[src/rtl/bram_read_arbiter_pkg.sv]
// Shared constants and types for the BRAM read arbiter slice.
// Image geometry, BRAM sizing and requester identities live here.
package bram_read_arbiter_pkg;

  localparam int ADDR_W      = 19;
  localparam int DATA_W      = 8;
  localparam int IMG_ROW     = 540;
  localparam int IMG_COL     = 540;
  localparam int BRAM_RD_LAT = 2;

  // Requester identities; also used as the round-robin pointer value
  typedef enum logic {
    REQ_FETCH = 1'b0,
    REQ_HOST  = 1'b1
  } req_id_e;

  // One slot of the read-latency pipeline
  typedef struct packed {
    logic    valid;
    req_id_e id;
  } rd_tag_t;

endpackage

[src/rtl/bram_read_arbiter_if.sv]
// Bus bundle between the two requesters, the arbiter and the BRAM port.
// The slave modport is the arbiter's view; master is the surrounding system.
interface bram_read_arbiter_if #(
  parameter int ADDR_W = bram_read_arbiter_pkg::ADDR_W,
  parameter int DATA_W = bram_read_arbiter_pkg::DATA_W
);

  logic              req0_i;
  logic              req1_i;
  logic [ADDR_W-1:0] addr0_i;
  logic [ADDR_W-1:0] addr1_i;
  logic              lock0_i;
  logic              gnt0_o;
  logic              gnt1_o;
  logic              rvalid0_o;
  logic              rvalid1_o;
  logic [DATA_W-1:0] rdata_o;
  logic              busy_o;
  logic              ena_o;
  logic              wea_o;
  logic [ADDR_W-1:0] addr_o;
  logic [DATA_W-1:0] d2mem_o;
  logic [DATA_W-1:0] mem2d_i;

  modport slave (
    input  req0_i, req1_i, addr0_i, addr1_i, lock0_i, mem2d_i,
    output gnt0_o, gnt1_o, rvalid0_o, rvalid1_o, rdata_o, busy_o,
    output ena_o, wea_o, addr_o, d2mem_o
  );

  modport master (
    output req0_i, req1_i, addr0_i, addr1_i, lock0_i, mem2d_i,
    input  gnt0_o, gnt1_o, rvalid0_o, rvalid1_o, rdata_o, busy_o,
    input  ena_o, wea_o, addr_o, d2mem_o
  );

endinterface

[src/rtl/bram_read_arbiter_rd_latency_pipe.sv]
// Shift register that tracks which requester owns each read in flight.
// A tag pushed in the grant cycle pops out DEPTH cycles later, lined up
// with the BRAM read data. DEPTH is expected to be 1..4.
module rd_latency_pipe
  import bram_read_arbiter_pkg::*;
#(
  parameter int DEPTH = BRAM_RD_LAT
) (
  input  logic    clk,
  input  logic    rst_n,
  input  logic    push_valid,
  input  req_id_e push_id,
  output rd_tag_t pop_tag,
  output logic    busy
);

  rd_tag_t stage [DEPTH];

  // Shift tags one stage per clock; reset discards every in-flight read
  always_ff @(posedge clk or negedge rst_n) begin
    if (!rst_n) begin
      for (int i = 0; i < DEPTH; i++) begin
        stage[i] <= '{valid: 1'b0, id: REQ_FETCH};
      end
    end else begin
      stage[0] <= '{valid: push_valid, id: push_id};
      for (int i = 1; i < DEPTH; i++) begin
        stage[i] <= stage[i-1];
      end
    end
  end

  // Busy whenever any stage still carries a live read
  always_comb begin
    busy = 1'b0;
    for (int i = 0; i < DEPTH; i++) begin
      busy = busy | stage[i].valid;
    end
  end

  assign pop_tag = stage[DEPTH-1];

endmodule

[src/rtl/bram_read_arbiter.sv]
// Two-requester read arbiter in front of a single-port image BRAM.
// Requester 0 is the image fetch stream (may lock bursts), requester 1 is
// host/debug readback. Grants are combinational; data returns RD_LAT later.
module bram_read_arbiter #(
  parameter int ADDR_W = bram_read_arbiter_pkg::ADDR_W,
  parameter int DATA_W = bram_read_arbiter_pkg::DATA_W,
  parameter int RD_LAT = bram_read_arbiter_pkg::BRAM_RD_LAT
) (
  input logic                 clk,
  input logic                 rst_n,
  bram_read_arbiter_if.slave  bus
);

  import bram_read_arbiter_pkg::*;

  req_id_e rr_ptr;
  logic    last_gnt0;
  logic    gnt0;
  logic    gnt1;
  rd_tag_t out_tag;
  logic    pipe_busy;

  // Pick at most one winner: lock continuation, then round-robin, then sole requester
  always_comb begin
    gnt0 = 1'b0;
    gnt1 = 1'b0;
    if (rst_n) begin
      if (last_gnt0 && bus.lock0_i && bus.req0_i) begin
        gnt0 = 1'b1;
      end else if (bus.req0_i && bus.req1_i) begin
        gnt0 = (rr_ptr == REQ_FETCH);
        gnt1 = (rr_ptr == REQ_HOST);
      end else begin
        gnt0 = bus.req0_i;
        gnt1 = bus.req1_i;
      end
    end
  end

  // Pointer moves to the loser after every grant; remember whether requester 0 won
  always_ff @(posedge clk or negedge rst_n) begin
    if (!rst_n) begin
      rr_ptr    <= REQ_FETCH;
      last_gnt0 <= 1'b0;
    end else begin
      last_gnt0 <= gnt0;
      if (gnt0) begin
        rr_ptr <= REQ_HOST;
      end else if (gnt1) begin
        rr_ptr <= REQ_FETCH;
      end
    end
  end

  rd_latency_pipe #(
    .DEPTH (RD_LAT)
  ) u_rd_latency_pipe (
    .clk        (clk),
    .rst_n      (rst_n),
    .push_valid (gnt0 | gnt1),
    .push_id    (gnt1 ? REQ_HOST : REQ_FETCH),
    .pop_tag    (out_tag),
    .busy       (pipe_busy)
  );

  assign bus.gnt0_o    = gnt0;
  assign bus.gnt1_o    = gnt1;
  assign bus.ena_o     = gnt0 | gnt1;
  assign bus.addr_o    = gnt0 ? bus.addr0_i : (gnt1 ? bus.addr1_i : '0);
  assign bus.wea_o     = 1'b0;
  assign bus.d2mem_o   = '0;
  assign bus.rvalid0_o = out_tag.valid && (out_tag.id == REQ_FETCH);
  assign bus.rvalid1_o = out_tag.valid && (out_tag.id == REQ_HOST);
  assign bus.rdata_o   = out_tag.valid ? bus.mem2d_i : '0;
  assign bus.busy_o    = pipe_busy;

endmodule
[src/flat_wrapper.sv]
// flat-port wrapper written by rule: the top's interface ports become plain ports
module bram_read_arbiter_flat import bram_read_arbiter_pkg::*;
#(
  parameter int ADDR_W = bram_read_arbiter_pkg::ADDR_W,
  parameter int DATA_W = bram_read_arbiter_pkg::DATA_W,
  parameter int RD_LAT = bram_read_arbiter_pkg::BRAM_RD_LAT
)
  (clk, rst_n, bus_req0_i, bus_req1_i, bus_addr0_i, bus_addr1_i, bus_lock0_i, bus_mem2d_i, bus_gnt0_o, bus_gnt1_o, bus_rvalid0_o, bus_rvalid1_o, bus_rdata_o, bus_busy_o, bus_ena_o, bus_wea_o, bus_addr_o, bus_d2mem_o);
  bram_read_arbiter_if #(.ADDR_W(ADDR_W), .DATA_W(DATA_W)) bus_i ();
  input logic clk;
  input logic rst_n;
  input wire logic [$bits(bus_i.req0_i)-1:0] bus_req0_i;
  input wire logic [$bits(bus_i.req1_i)-1:0] bus_req1_i;
  input wire logic [$bits(bus_i.addr0_i)-1:0] bus_addr0_i;
  input wire logic [$bits(bus_i.addr1_i)-1:0] bus_addr1_i;
  input wire logic [$bits(bus_i.lock0_i)-1:0] bus_lock0_i;
  input wire logic [$bits(bus_i.mem2d_i)-1:0] bus_mem2d_i;
  output wire logic [$bits(bus_i.gnt0_o)-1:0] bus_gnt0_o;
  output wire logic [$bits(bus_i.gnt1_o)-1:0] bus_gnt1_o;
  output wire logic [$bits(bus_i.rvalid0_o)-1:0] bus_rvalid0_o;
  output wire logic [$bits(bus_i.rvalid1_o)-1:0] bus_rvalid1_o;
  output wire logic [$bits(bus_i.rdata_o)-1:0] bus_rdata_o;
  output wire logic [$bits(bus_i.busy_o)-1:0] bus_busy_o;
  output wire logic [$bits(bus_i.ena_o)-1:0] bus_ena_o;
  output wire logic [$bits(bus_i.wea_o)-1:0] bus_wea_o;
  output wire logic [$bits(bus_i.addr_o)-1:0] bus_addr_o;
  output wire logic [$bits(bus_i.d2mem_o)-1:0] bus_d2mem_o;
  assign bus_i.req0_i = bus_req0_i;
  assign bus_i.req1_i = bus_req1_i;
  assign bus_i.addr0_i = bus_addr0_i;
  assign bus_i.addr1_i = bus_addr1_i;
  assign bus_i.lock0_i = bus_lock0_i;
  assign bus_i.mem2d_i = bus_mem2d_i;
  assign bus_gnt0_o = bus_i.gnt0_o;
  assign bus_gnt1_o = bus_i.gnt1_o;
  assign bus_rvalid0_o = bus_i.rvalid0_o;
  assign bus_rvalid1_o = bus_i.rvalid1_o;
  assign bus_rdata_o = bus_i.rdata_o;
  assign bus_busy_o = bus_i.busy_o;
  assign bus_ena_o = bus_i.ena_o;
  assign bus_wea_o = bus_i.wea_o;
  assign bus_addr_o = bus_i.addr_o;
  assign bus_d2mem_o = bus_i.d2mem_o;
  bram_read_arbiter #(.ADDR_W(ADDR_W), .DATA_W(DATA_W), .RD_LAT(RD_LAT)) u_core (.clk(clk), .rst_n(rst_n), .bus(bus_i));
endmodule
[config.mk]
export PLATFORM = asap7
export DESIGN_NAME = bram_read_arbiter_flat
export DESIGN_NICKNAME = d
export VERILOG_FILES = /design/src/rtl/bram_read_arbiter_pkg.sv /design/src/rtl/bram_read_arbiter_if.sv /design/src/rtl/bram_read_arbiter_rd_latency_pipe.sv /design/src/rtl/bram_read_arbiter.sv /design/src/flat_wrapper.sv
export SDC_FILE = /design/constraint.sdc
export NUM_CORES = 1
export LEC_CHECK = 0
export BUFFER_PORTS_ARGS = -buffer_cell BUFx2_ASAP7_75t_R
export CORE_MARGIN = 1
export CORE_UTILIZATION = 34
export CORNER = TC
export CTS_BUF_LIST = BUFx16f_ASAP7_75t_R
export CTS_CLUSTER_DIAMETER = 20
export DETAILED_ROUTE_END_ITERATION = 10
export PLACE_DENSITY = 0.81
export SLEW_MARGIN = 20
export SYNTH_ARGS = -nofsm -noshare
export SYNTH_HDL_FRONTEND = slang
export SYNTH_SLANG_ARGS = --single-unit
[constraint.sdc]
# times in ps, capacitances in fF
create_clock -name clk -period 200 [get_ports clk]
set_input_delay 10 -clock clk [delete_from_list [all_inputs] [get_ports clk]]
set_output_delay 10 -clock clk [all_outputs]
set_load 2 [all_outputs]
Word level (Yosys, flattened, before mapping)
Index checks and enable logic that the tools add are counted.

word-level totals
  register bits = 6
  output and inout port bits = 42
  word-level logic and storage cells = 28

cells by class
  multiplexer cells = 12
  bitwise operators = 4
  reduce and logical (&&, ||, !) cells = 6

operators with widths
  cell                 number
  $mux W19             2
  $mux W1              9
  $mux W8              1
  $logic_and A1 B1 Y1  5
  $not A1 Y1           2
  $or A1 B1 Y1         2
  $reduce_bool A2 Y1   1

Logic depth before layout (Yosys ltp)
Gate-level depths: netlist of the first run.

  word-level depth = 6
  depth in mapped cells = 4
  depth with buffers taken out = 3

Cells and area by module
Synthesis of the first run repeated with hierarchy kept, for this count alone.

unflattened totals
  cell total of the unflattened synthesis = 75
  area total of the unflattened synthesis = 8.646 µm²

by module, submodules not included
  module             times used  cells an instance  area each (µm²)
  bram_read_arbiter  1           63                 6.590
  rd_latency_pipe    1           12                 2.056

Worst setup path after synthesis of the first run
Ideal clock, no wire load.

  kind = reg-to-reg
  start point = register u_core.last_gnt0
  end point = register u_core.last_gnt0
  arrival = 152.1 ps
  required time = 174.6 ps
  path slack = 22.5 ps
  cell stages (with the launch flop) = 5
  period minus slack after synthesis = 177.5 ps
  cells stage by stage = DFFASRHQNx1 INVx2 AO211x2 BUFx6f AND2x2

on the way
  longest elaborated chain between the ends = 4

ends and longest elaborated chain
  element                            line                     text
  from (decl)                        bram_read_arbiter.sv:17  logic last_gnt0;
  from (signal assigned)             bram_read_arbiter.sv:46  last_gnt0 <= gnt0;
  $logic_and A1 B1 Y1 (2 in series)  bram_read_arbiter.sv:28  if (last_gnt0 && bus.lock0_i && bus.req0_i) begin
  $mux W1                            bram_read_arbiter.sv:28
  $mux W1                            bram_read_arbiter.sv:27  if (rst_n) begin
  net bus_gnt0_o                     flat_wrapper.sv:18       output wire logic [$bits(bus_i.gnt0_o)-1:0] bus_gnt0_o;

The timed path passes the listed nets, and every way through them passes these cells.
A chain may end at the register's enable or synchronous reset.

Worst setup path in the final report of the first run
  start point = register u_core.rr_ptr
  end point = output bus_addr_o[5]

on the way
  longest elaborated chain between the ends = 5

ends and longest elaborated chain
  element                                line                                              text
  from (decl)                            bram_read_arbiter.sv:16                           req_id_e rr_ptr;
  from (signal assigned)                 bram_read_arbiter.sv:43                           rr_ptr <= REQ_FETCH;
  from (signal assigned)                 bram_read_arbiter.sv:48                           rr_ptr <= REQ_HOST;
  from (signal assigned)                 bram_read_arbiter.sv:50                           rr_ptr <= REQ_FETCH;
  $mux W1 or $not A1 Y1 (tied branches)  bram_read_arbiter.sv:30, bram_read_arbiter.sv:31
  $mux W1, on equally long branches      bram_read_arbiter.sv:28, bram_read_arbiter.sv:30
  $mux W1, on equally long branches      bram_read_arbiter.sv:27, bram_read_arbiter.sv:28
  $mux W19 or $mux W1 (tied branches)    bram_read_arbiter.sv:69, bram_read_arbiter.sv:27
  $mux W19 (*)                           bram_read_arbiter.sv:69                           assign bus.addr_o = gnt0 ? bus.addr0_i : (gnt1 ? bus.addr1_i : '0);
  to (decl)                              flat_wrapper.sv:26                                output wire logic [$bits(bus_i.addr_o)-1:0] bus_addr_o;

Every way passes the cells marked *; elsewhere a longest branch is shown, timed or not.

==> metrics.csv, run 1 <==
metric,value,unit
status,"finished, violations left",
violations,setup timing,
finalCriticalPeriod,229,ps
avgSynthCellArea,0.132,um2
track_usage,0.0830,
grt_max_degree,21,
path_cells,AO211x2 > AO33x2 > BUFx2,
finish.instance_area,18.5,um2
peakVddDrop,7.42,mV
path_clk_slew,7,ps
critPathBufInv,1,
p_leak,17.8,nW
clkLatencyLatePin,34,ps
die_x,7.28,um
start_kind,flip-flop,
cts_tree,built,
num_vias,1242,
crit-reg2reg-capture,u_core.rr_ptr,
reg2reg_slack,29,ps
io_pins,93,
portBuffers,83,
wl_m3,165,um
mostFrequentLayoutCell,BUFx2,
postLayoutSetupSlackWorst,-29.0,ps
fmax,4370,MHz
utilization,0.687,
drt-pass1-iter-count,4,
critical-path-max-stage-delay,72,ps
place_hpwl,291,um
synth.top_cell.area_share,0.292,
switching_share,0.254,
drt_iter0_markers,15,
wl,370,um
h-tree-depth,1,
p_per_area,13400,nW/um2
dr_wl_m4,72,um
synth.largest_area_cell,AO33x2,
netSwitchingPower,0.0629,mW
netlist_area,9.48,um2
p_comb_frac,0.366,
cpLargestDelayFamily,compound AO/OA/AOI/OAI gates,
wl_m2,97,um
ys_seq_area_frac,0.240,
die_y,7.28,um
critPathLaunch,u_core.rr_ptr,
hold_viol,0,
wl_per_cell,1.87,um
end_kind,output port,
hold_class,in -> async,
ant_nets,0,
clock_path_buffers,2,
grt_pass1_wl,549,um
cts_buffers,3,
internal_power,0.185,mW
grt_pass1_vias,1230,
rsz0062_at_grt,yes,
area_growth,94.8,%
setup_tns,-529,ps
r2r.worst_path.cells,3,
power,0.248,mW
synth_cells,72,
placed_area,15.9,um2
core,26.9,um2
tightest_slew,67.2,ps
core.rowCount,19,
pre_cts_ws,-2.93,ps
ys_top_cells_by_area,"AO33x2, DFFASRHQNx1, AND2x2, BUFx2, BUFx6f",
gp_congestion,0.548,
dieArea,53.0,um2
cts_num_sinks,6,
route.detailed.drc,0,
ys_warn_count,1,
path_max_fanout,11,
start_util,0.353,
critPathArrivalTime,219,ps
cap_violations,0,
critPathKind,reg -> out,
finalClockSkew,0.807,ps
diodes,0,
synth-seq-cells,6,
drive_gt1_frac,0.825,
finalMaxSlewViolations,0,
fin_crit_sh,1.15,
crit_slowest_cell,DFFASRHQNx1,
grt.overflow.total,0,
cts-root-buf,BUFx16f,
pwr-share-clk,0.503,
ys_types,19,
nets,213,
crit_required,190,ps
rr_startpoint,u_core.last_gnt0,
sequentialPowerShare,0.131,
maxSlewHeadroom,0.790,
viasPerCell,6.27,
setup_viol,21,
most-common-layout-cells,"BUFx2, AO33x2, BUFx6f",
[stage by stage]
step	instances	hold slack, ps
after floorplan	85	-11.2
after global placement	191	6.59
after detailed placement	191	6.81
after CTS	198	6.97
after global routing	198	8.25
final	198	7.50
[layout make-up]
cell class,instances,area [um2]
repair buffers,89,7.80
inverters,6,0.306
fillers,142,8.41
well taps,38,1.11
flip-flops and latches,6,2.27
multi-input cells,41,5.35
tie cells,15,0.656
clock buffers,3,0.962
[power groups by stage]
stage          Sequential, mW  Combinational (mW)  Clock [mW]
2_1_floorplan          0.0320              0.0487           0
3_3_place_gp           0.0322              0.0753           0
3_5_place_dp           0.0323              0.0763           0
4_1_cts                0.0324              0.0863       0.125
5_1_grt                0.0327              0.0940       0.127
6_report               0.0324              0.0907       0.125
[worst max path at each step]
stage | slack, ps | cells after the start | end
after floorplan | 23 | 4 | u_core.last_gnt0
after global placement | 0.2 | 4 | bus_addr_o[5]
after detailed placement | -3 | 4 | bus_addr_o[5]
after CTS | -28 | 3 | bus_addr_o[5]
after global routing | -34 | 3 | bus_addr_o[5]
final | -29 | 3 | bus_addr_o[5]
[cells by family after synthesis]
| group | Yosys count | synth area share |
|---|---|---|
| compound gates | 24 | 0.378 |
| buf+inv | 24 | 0.211 |
| flops | 6 | 0.240 |
| other cells | 2 | 0.00923 |
| simple gates | 16 | 0.162 |
[synthesized netlist by cell type, drive strengths merged]
cell type / instances
AOI21: 1
NOR2: 1
AO32: 1
AO31: 1
AND2: 12
NAND2: 2
OA21: 1
AO33: 19
TIELO: 1
AO211: 1
TIEHI: 1
DFFASRHQN: 6
INV: 6
NAND3: 1
BUF: 18
[worst register-to-register path, stage delays in order (launching register included)]
cell and delay, ps:
DFFASRHQNx1 58, INVx2 19, AO211x2 43, AO32x2 32
[what timing repair did]
action,4_1_cts,5_1_grt
cloned,1,0
pin swaps,1,0
setup endpoints to repair,21,30
gates resized for setup,25,9
hold buffers,2,0
hold endpoints to repair,6,0
setup buffers,1,0
[registers in the layout, summed over array words and instances, names as in the netlist]
register                          count
u_core.last_gnt0                      1
u_core.rr_ptr                         1
u_core.u_rd_latency_pipe.pop_tag      2
u_core.u_rd_latency_pipe.stage        2
[routing by layer]
metal  up-vias  GRT usage  part of all wire
M3         159      0.156              0.45
M6           0          0                 0
M1         440          -                 -
M2         601      0.145              0.26
M7           -          0                 0
M5           0     0.0457             0.095
M4          42     0.0666              0.19
Note: power is estimated with default switching activity, not from simulation.
==> inputs of run 2 (changes only) <==
--- a/config.mk
+++ b/config.mk
@@ -9,11 +9,13 @@
 export CORE_MARGIN = 1
 export CORE_UTILIZATION = 34
 export CORNER = TC
-export CTS_BUF_LIST = BUFx16f_ASAP7_75t_R
+export CTS_BUF_LIST = BUFx8_ASAP7_75t_R
 export CTS_CLUSTER_DIAMETER = 20
 export DETAILED_ROUTE_END_ITERATION = 10
-export PLACE_DENSITY = 0.81
+export PLACE_DENSITY = 0.84
 export SLEW_MARGIN = 20
 export SYNTH_ARGS = -nofsm -noshare
 export SYNTH_HDL_FRONTEND = slang
+export SYNTH_HIERARCHICAL = 1
+export SYNTH_MINIMUM_KEEP_SIZE = 0
 export SYNTH_SLANG_ARGS = --single-unit
==> metrics.csv, run 2 <==
metric,value,unit
drive_gt1_frac,0.704,
crit_required,190,ps
core.rowCount,18,
drt_iter0_markers,24,
finish.instance_area,17.4,um2
end_kind,output port,
internal_power,0.131,mW
h-tree-depth,1,
setup_viol,22,
utilization,0.720,
critPathLaunch,u_core/last_gnt0,
area_growth,101,%
synth_common_cells,"AO32x1, BUFx2, AND2x2, DFFASRHQNx1, INVx1",
violations,setup timing,
synth_most_common_cell,AO32x1,
setup_tns,-764,ps
crit_slowest_cell,DFFASRHQNx1,
placed_area,15.0,um2
p_per_area,10900,nW/um2
io_pins,93,
tightest_slew,59.0,ps
core,24.1,um2
dr_wl_m4,79,um
sequentialPowerShare,0.177,
nets,222,
critPathArrivalTime,230,ps
peakVddDrop,4.99,mV
pwr-share-clk,0.334,
die_y,7.04,um
gp_congestion,0.527,
path_max_fanout,6,
wl_per_cell,1.75,um
synth.top_cell.area_share,0.270,
fmax,4180,MHz
cap_violations,0,
cts_buffers,3,
critPathKind,reg -> out,
start_kind,flip-flop,
avgSynthCellArea,0.115,um2
finalClockSkew,0.480,ps
grt_max_degree,22,
die_x,7.04,um
most-common-layout-cells,"BUFx2, BUFx3, AO32x1",
cp_common_cell,BUFx3,
wl_m3,150,um
hold_ws,14.4,ps
switching_share,0.309,
clock_path_buffers,2,
synth.largest_area_cell,AO32x1,
dieArea,49.6,um2
grt_pass1_wl,518,um
fin_crit_sh,1.20,
p_comb_frac,0.489,
postLayoutSetupSlackWorst,-39.5,ps
grt_pass1_vias,1240,
track_usage,0.0805,
p_leak,14.7,nW
rsz0062_at_grt,yes,
diodes,0,
ys_seq_area_frac,0.263,
start_util,0.358,
netlist_area,8.65,um2
place_hpwl,268,um
r2r.worst_path.cells,3,
netSwitchingPower,0.0586,mW
status,"finished, violations left",
ys_warn_count,34,
wl,358,um
synth_cells,75,
viasPerCell,5.75,
ys_async_sr_fraction,1.00,
ys_types,16,
finalCriticalPeriod,240,ps
critical-path-max-stage-delay,63,ps
portBuffers,83,
clkLatencyLatePin,40,ps
synth_ff_type,DFFASRHQNx1,
cts_tree,built,
route.detailed.drc,0,
maxSlewHeadroom,0.816,
hold_class,in -> async,
mostFrequentLayoutCell,BUFx2,
synth-seq-cells,6,
cts-root-buf,BUFx8,
num_vias,1179,
grt.overflow.total,0,
drt-pass1-iter-count,4,
rr_startpoint,u_core/rr_ptr,
wl_m2,96,um
finalMaxSlewViolations,0,
path_cells,BUFx3 > OA211x2 > AO32x1 > BUFx3,
ant_nets,0,
path_clk_slew,9,ps
cts_num_sinks,6,
ys_top_cells_by_area,"AO32x1, DFFASRHQNx1, BUFx2, AND2x2, BUFx6f",
hold_viol,0,
[run 2: worst paths after layout]
kind | slack, ps | to
max | -40 | bus_addr_o[5]
min | 14 | u_core/u_rd_latency_pipe/pop_tag[0]
max reg2reg | 26 | u_core/u_rd_latency_pipe/stage[3]
min reg2reg | 48 | u_core/u_rd_latency_pipe/pop_tag[0]
max in group asynchronous | 170 | u_core/last_gnt0
min in group clk | 18 | u_core/rr_ptr
[run 2: power by group through the flow]
stage | logic (mW) | registers (mW) | clock network [mW]
final | 0.0928 | 0.0336 | 0.0633
after global routing | 0.0965 | 0.0338 | 0.0657
after CTS | 0.0882 | 0.0338 | 0.0641
after detailed placement | 0.0761 | 0.0342 | 0
after global placement | 0.0750 | 0.0340 | 0
after floorplan | 0.0465 | 0.0339 | 0
[run 2: cell families after synthesis]
logic type / after synthesis / share of synthesized area
AO/OA/AOI/OAI: 24 / 0.334
buffers and inverters: 26 / 0.212
flip-flops: 6 / 0.263
other: 3 / 0.0152
AND/OR/NAND/NOR: 16 / 0.175
[run 2: through the flow]
stage	instances	setup slack [ps]	power, mW
5_1_grt	205	-44.7	0.196
6_report	205	-39.5	0.190
3_5_place_dp	190	-10.5	0.110
4_1_cts	201	-38.0	0.186
3_3_place_gp	190	-6.26	0.109
2_1_floorplan	87	7.92	0.0804
[run 2: what timing repair did]
item                                    CTS  global route
pin swaps                                 3             8
hold buffers                              3             0
endpoints found under the setup margin   22            22
gates cloned                              3             3
setup buffers                             2             1
resized for setup                        22             1
hold endpoints to repair                  7             0
[run 2: final cells by class]
cell class	instances	area (um2)
clock buffers	3	0.525
fillers	135	6.77
inverters	8	0.394
multi-input cells	46	5.45
flip-flops and latches	6	2.27
well taps	36	1.05
tie cells	15	0.656
repair buffers	91	7.03
[run 2: worst max-delay path, delay by kind of cell, from the launching register on]
| kind | cells | cell delay [ps] |
|---|---|---|
| AOI/OAI and AO/OA | 2 | 74 |
| DFF | 1 | 63 |
| buffers and inverters | 2 | 50 |
[run 2: metal layers]
layer  track usage  share of wire
M2           0.128           0.27
M3           0.145           0.42
M4          0.0793           0.22
M5          0.0512          0.087
M6               0              0
M7               0              0
==> inputs of run 3 (changes only) <==
--- a/config.mk
+++ b/config.mk
@@ -9,7 +9,7 @@
 export CORE_MARGIN = 1
 export CORE_UTILIZATION = 34
 export CORNER = TC
-export CTS_BUF_LIST = BUFx8_ASAP7_75t_R
+export CTS_BUF_LIST = BUFx2_ASAP7_75t_R BUFx4_ASAP7_75t_R BUFx8_ASAP7_75t_R
 export CTS_CLUSTER_DIAMETER = 20
 export DETAILED_ROUTE_END_ITERATION = 10
 export PLACE_DENSITY = 0.84
==> metrics.csv, run 3 (synthesized netlist as in run 2, its figures left out) <==
metric,value,unit
path_max_fanout,6,
cts_tree,built,
fin_crit_sh,1.17,
wl_m2,102,um
route.detailed.drc,0,
postLayoutSetupSlackWorst,-34.2,ps
grt_pass1_wl,511,um
cts_buffers,3,
crit_required,190,ps
finalClockSkew,1.21,ps
fillers,141,
num_vias,1203,
start_util,0.358,
place_hpwl,268,um
end_kind,output port,
cts_num_sinks,6,
finalCriticalPeriod,234,ps
maxSlewHeadroom,0.810,
wl,357,um
status,"finished, violations left",
track_usage,0.0786,
grt_pass1_vias,1238,
core,24.1,um2
viasPerCell,5.93,
core.rowCount,18,
tightest_slew,60.8,ps
mostFrequentLayoutCell,BUFx2,
nets,220,
start_kind,flip-flop,
drive_gt1_frac,0.701,
layoutNonFillerInstCount,203,
die_y,7.04,um
wl_m3,150,um
place_inst,190,
grt_max_degree,22,
cts-root-buf,BUFx2,
pre_cts_ws,-10.5,ps
seqCellArea,2.27,um2
gp_congestion,0.527,
peakVddDrop,3.67,mV
dr_wl_m4,73,um
drt-pass1-iter-count,4,
grt.overflow.total,0,
critPathArrivalTime,224,ps
ant_nets,0,
diodes,0,
portBuffers,83,
wl_per_cell,1.76,um
multi_input_area,5.45,um2
fmax,4270,MHz
utilization,0.701,
dieArea,49.6,um2
p_per_area,8990,nW/um2
rsz0062_at_grt,yes,
h-tree-depth,1,
io_pins,93,
path_clk_slew,12,ps
drt_iter0_markers,10,
clkLatencyLatePin,35,ps
hold_class,in -> async,
critPathKind,reg -> out,
most-common-layout-cells,"BUFx2, BUFx3, AO32x1",
finalMaxSlewViolations,0,
cap_violations,0,
p_leak,14.0,nW
hold_ws,0.272,ps
area_growth,95.8,%
hold_viol,0,
die_x,7.04,um
clock_path_buffers,2,
setup_viol,22,
violations,setup timing,
==> run 3: critical path, stage by stage, from the launching register on <==
cell and delay, ps:
DFFASRHQNx1 65, NAND2x1 19, OA211x2 48, AO32x1 35, BUFx3 21
==> run 3: cell type report <==
class | instances | share of cell area
Tap cell | 36 | 0.0620
Inverter | 8 | 0.0233
Tie cell | 15 | 0.0388
Clock buffer | 3 | 0.0129
Timing Repair Buffer | 89 | 0.407
Multi-Input combinational cell | 46 | 0.322
Sequential cell | 6 | 0.134
==> run 3: repair_timing <==
action,in CTS,in global routing
endpoints found under the hold margin,6,0
endpoints found under the setup margin,22,22
setup buffers,2,1
pin swaps,3,8
gates cloned,3,3
hold buffers,1,0
gates resized for setup,22,1
==> run 3: final timing paths <==
kind | startpoint | endpoint | slack, ps | depth (start not counted)
setup / recovery | u_core/rr_ptr | bus_addr_o[5] | -34 | 4
hold / removal | rst_n | u_core/u_rd_latency_pipe/stage[3] | 0.3 | 3
setup reg to reg | u_core/rr_ptr | u_core/u_rd_latency_pipe/stage[3] | 24 | 3
hold reg to reg | u_core/u_rd_latency_pipe/stage[2] | u_core/u_rd_latency_pipe/pop_tag[0] | 46 | 1
max in group asynchronous | rst_n | u_core/u_rd_latency_pipe/stage[2] | 182 | 3
min in group clk | bus_req0_i | u_core/rr_ptr | 6 | 2
==> run 3: metal layers <==
layer  vias up  track usage  part of all wire
M7           -            0                 0
M6           0            0                 0
M5           0       0.0503             0.087
M4          39       0.0751              0.20
M3         135        0.143              0.42
M2         580        0.125              0.29
M1         449            -                 -
==> run 3: where the power goes <==
part | total (mW) | switching, mW | internal, mW
combinational | 0.0924 | 0.0427 | 0.0497
clock | 0.0264 | 0.0112 | 0.0152
sequential | 0.0335 | 0.00315 | 0.0304
==> run 3: per-stage QoR <==
stage               power (mW)  TNS (ps)  area, um2
floorplan               0.0804         0       9.17
global placement         0.109      -106       15.0
detailed placement       0.110      -186       15.0
CTS                      0.148      -654       16.4
global route             0.158      -738       16.9
finish                   0.152      -631       16.9
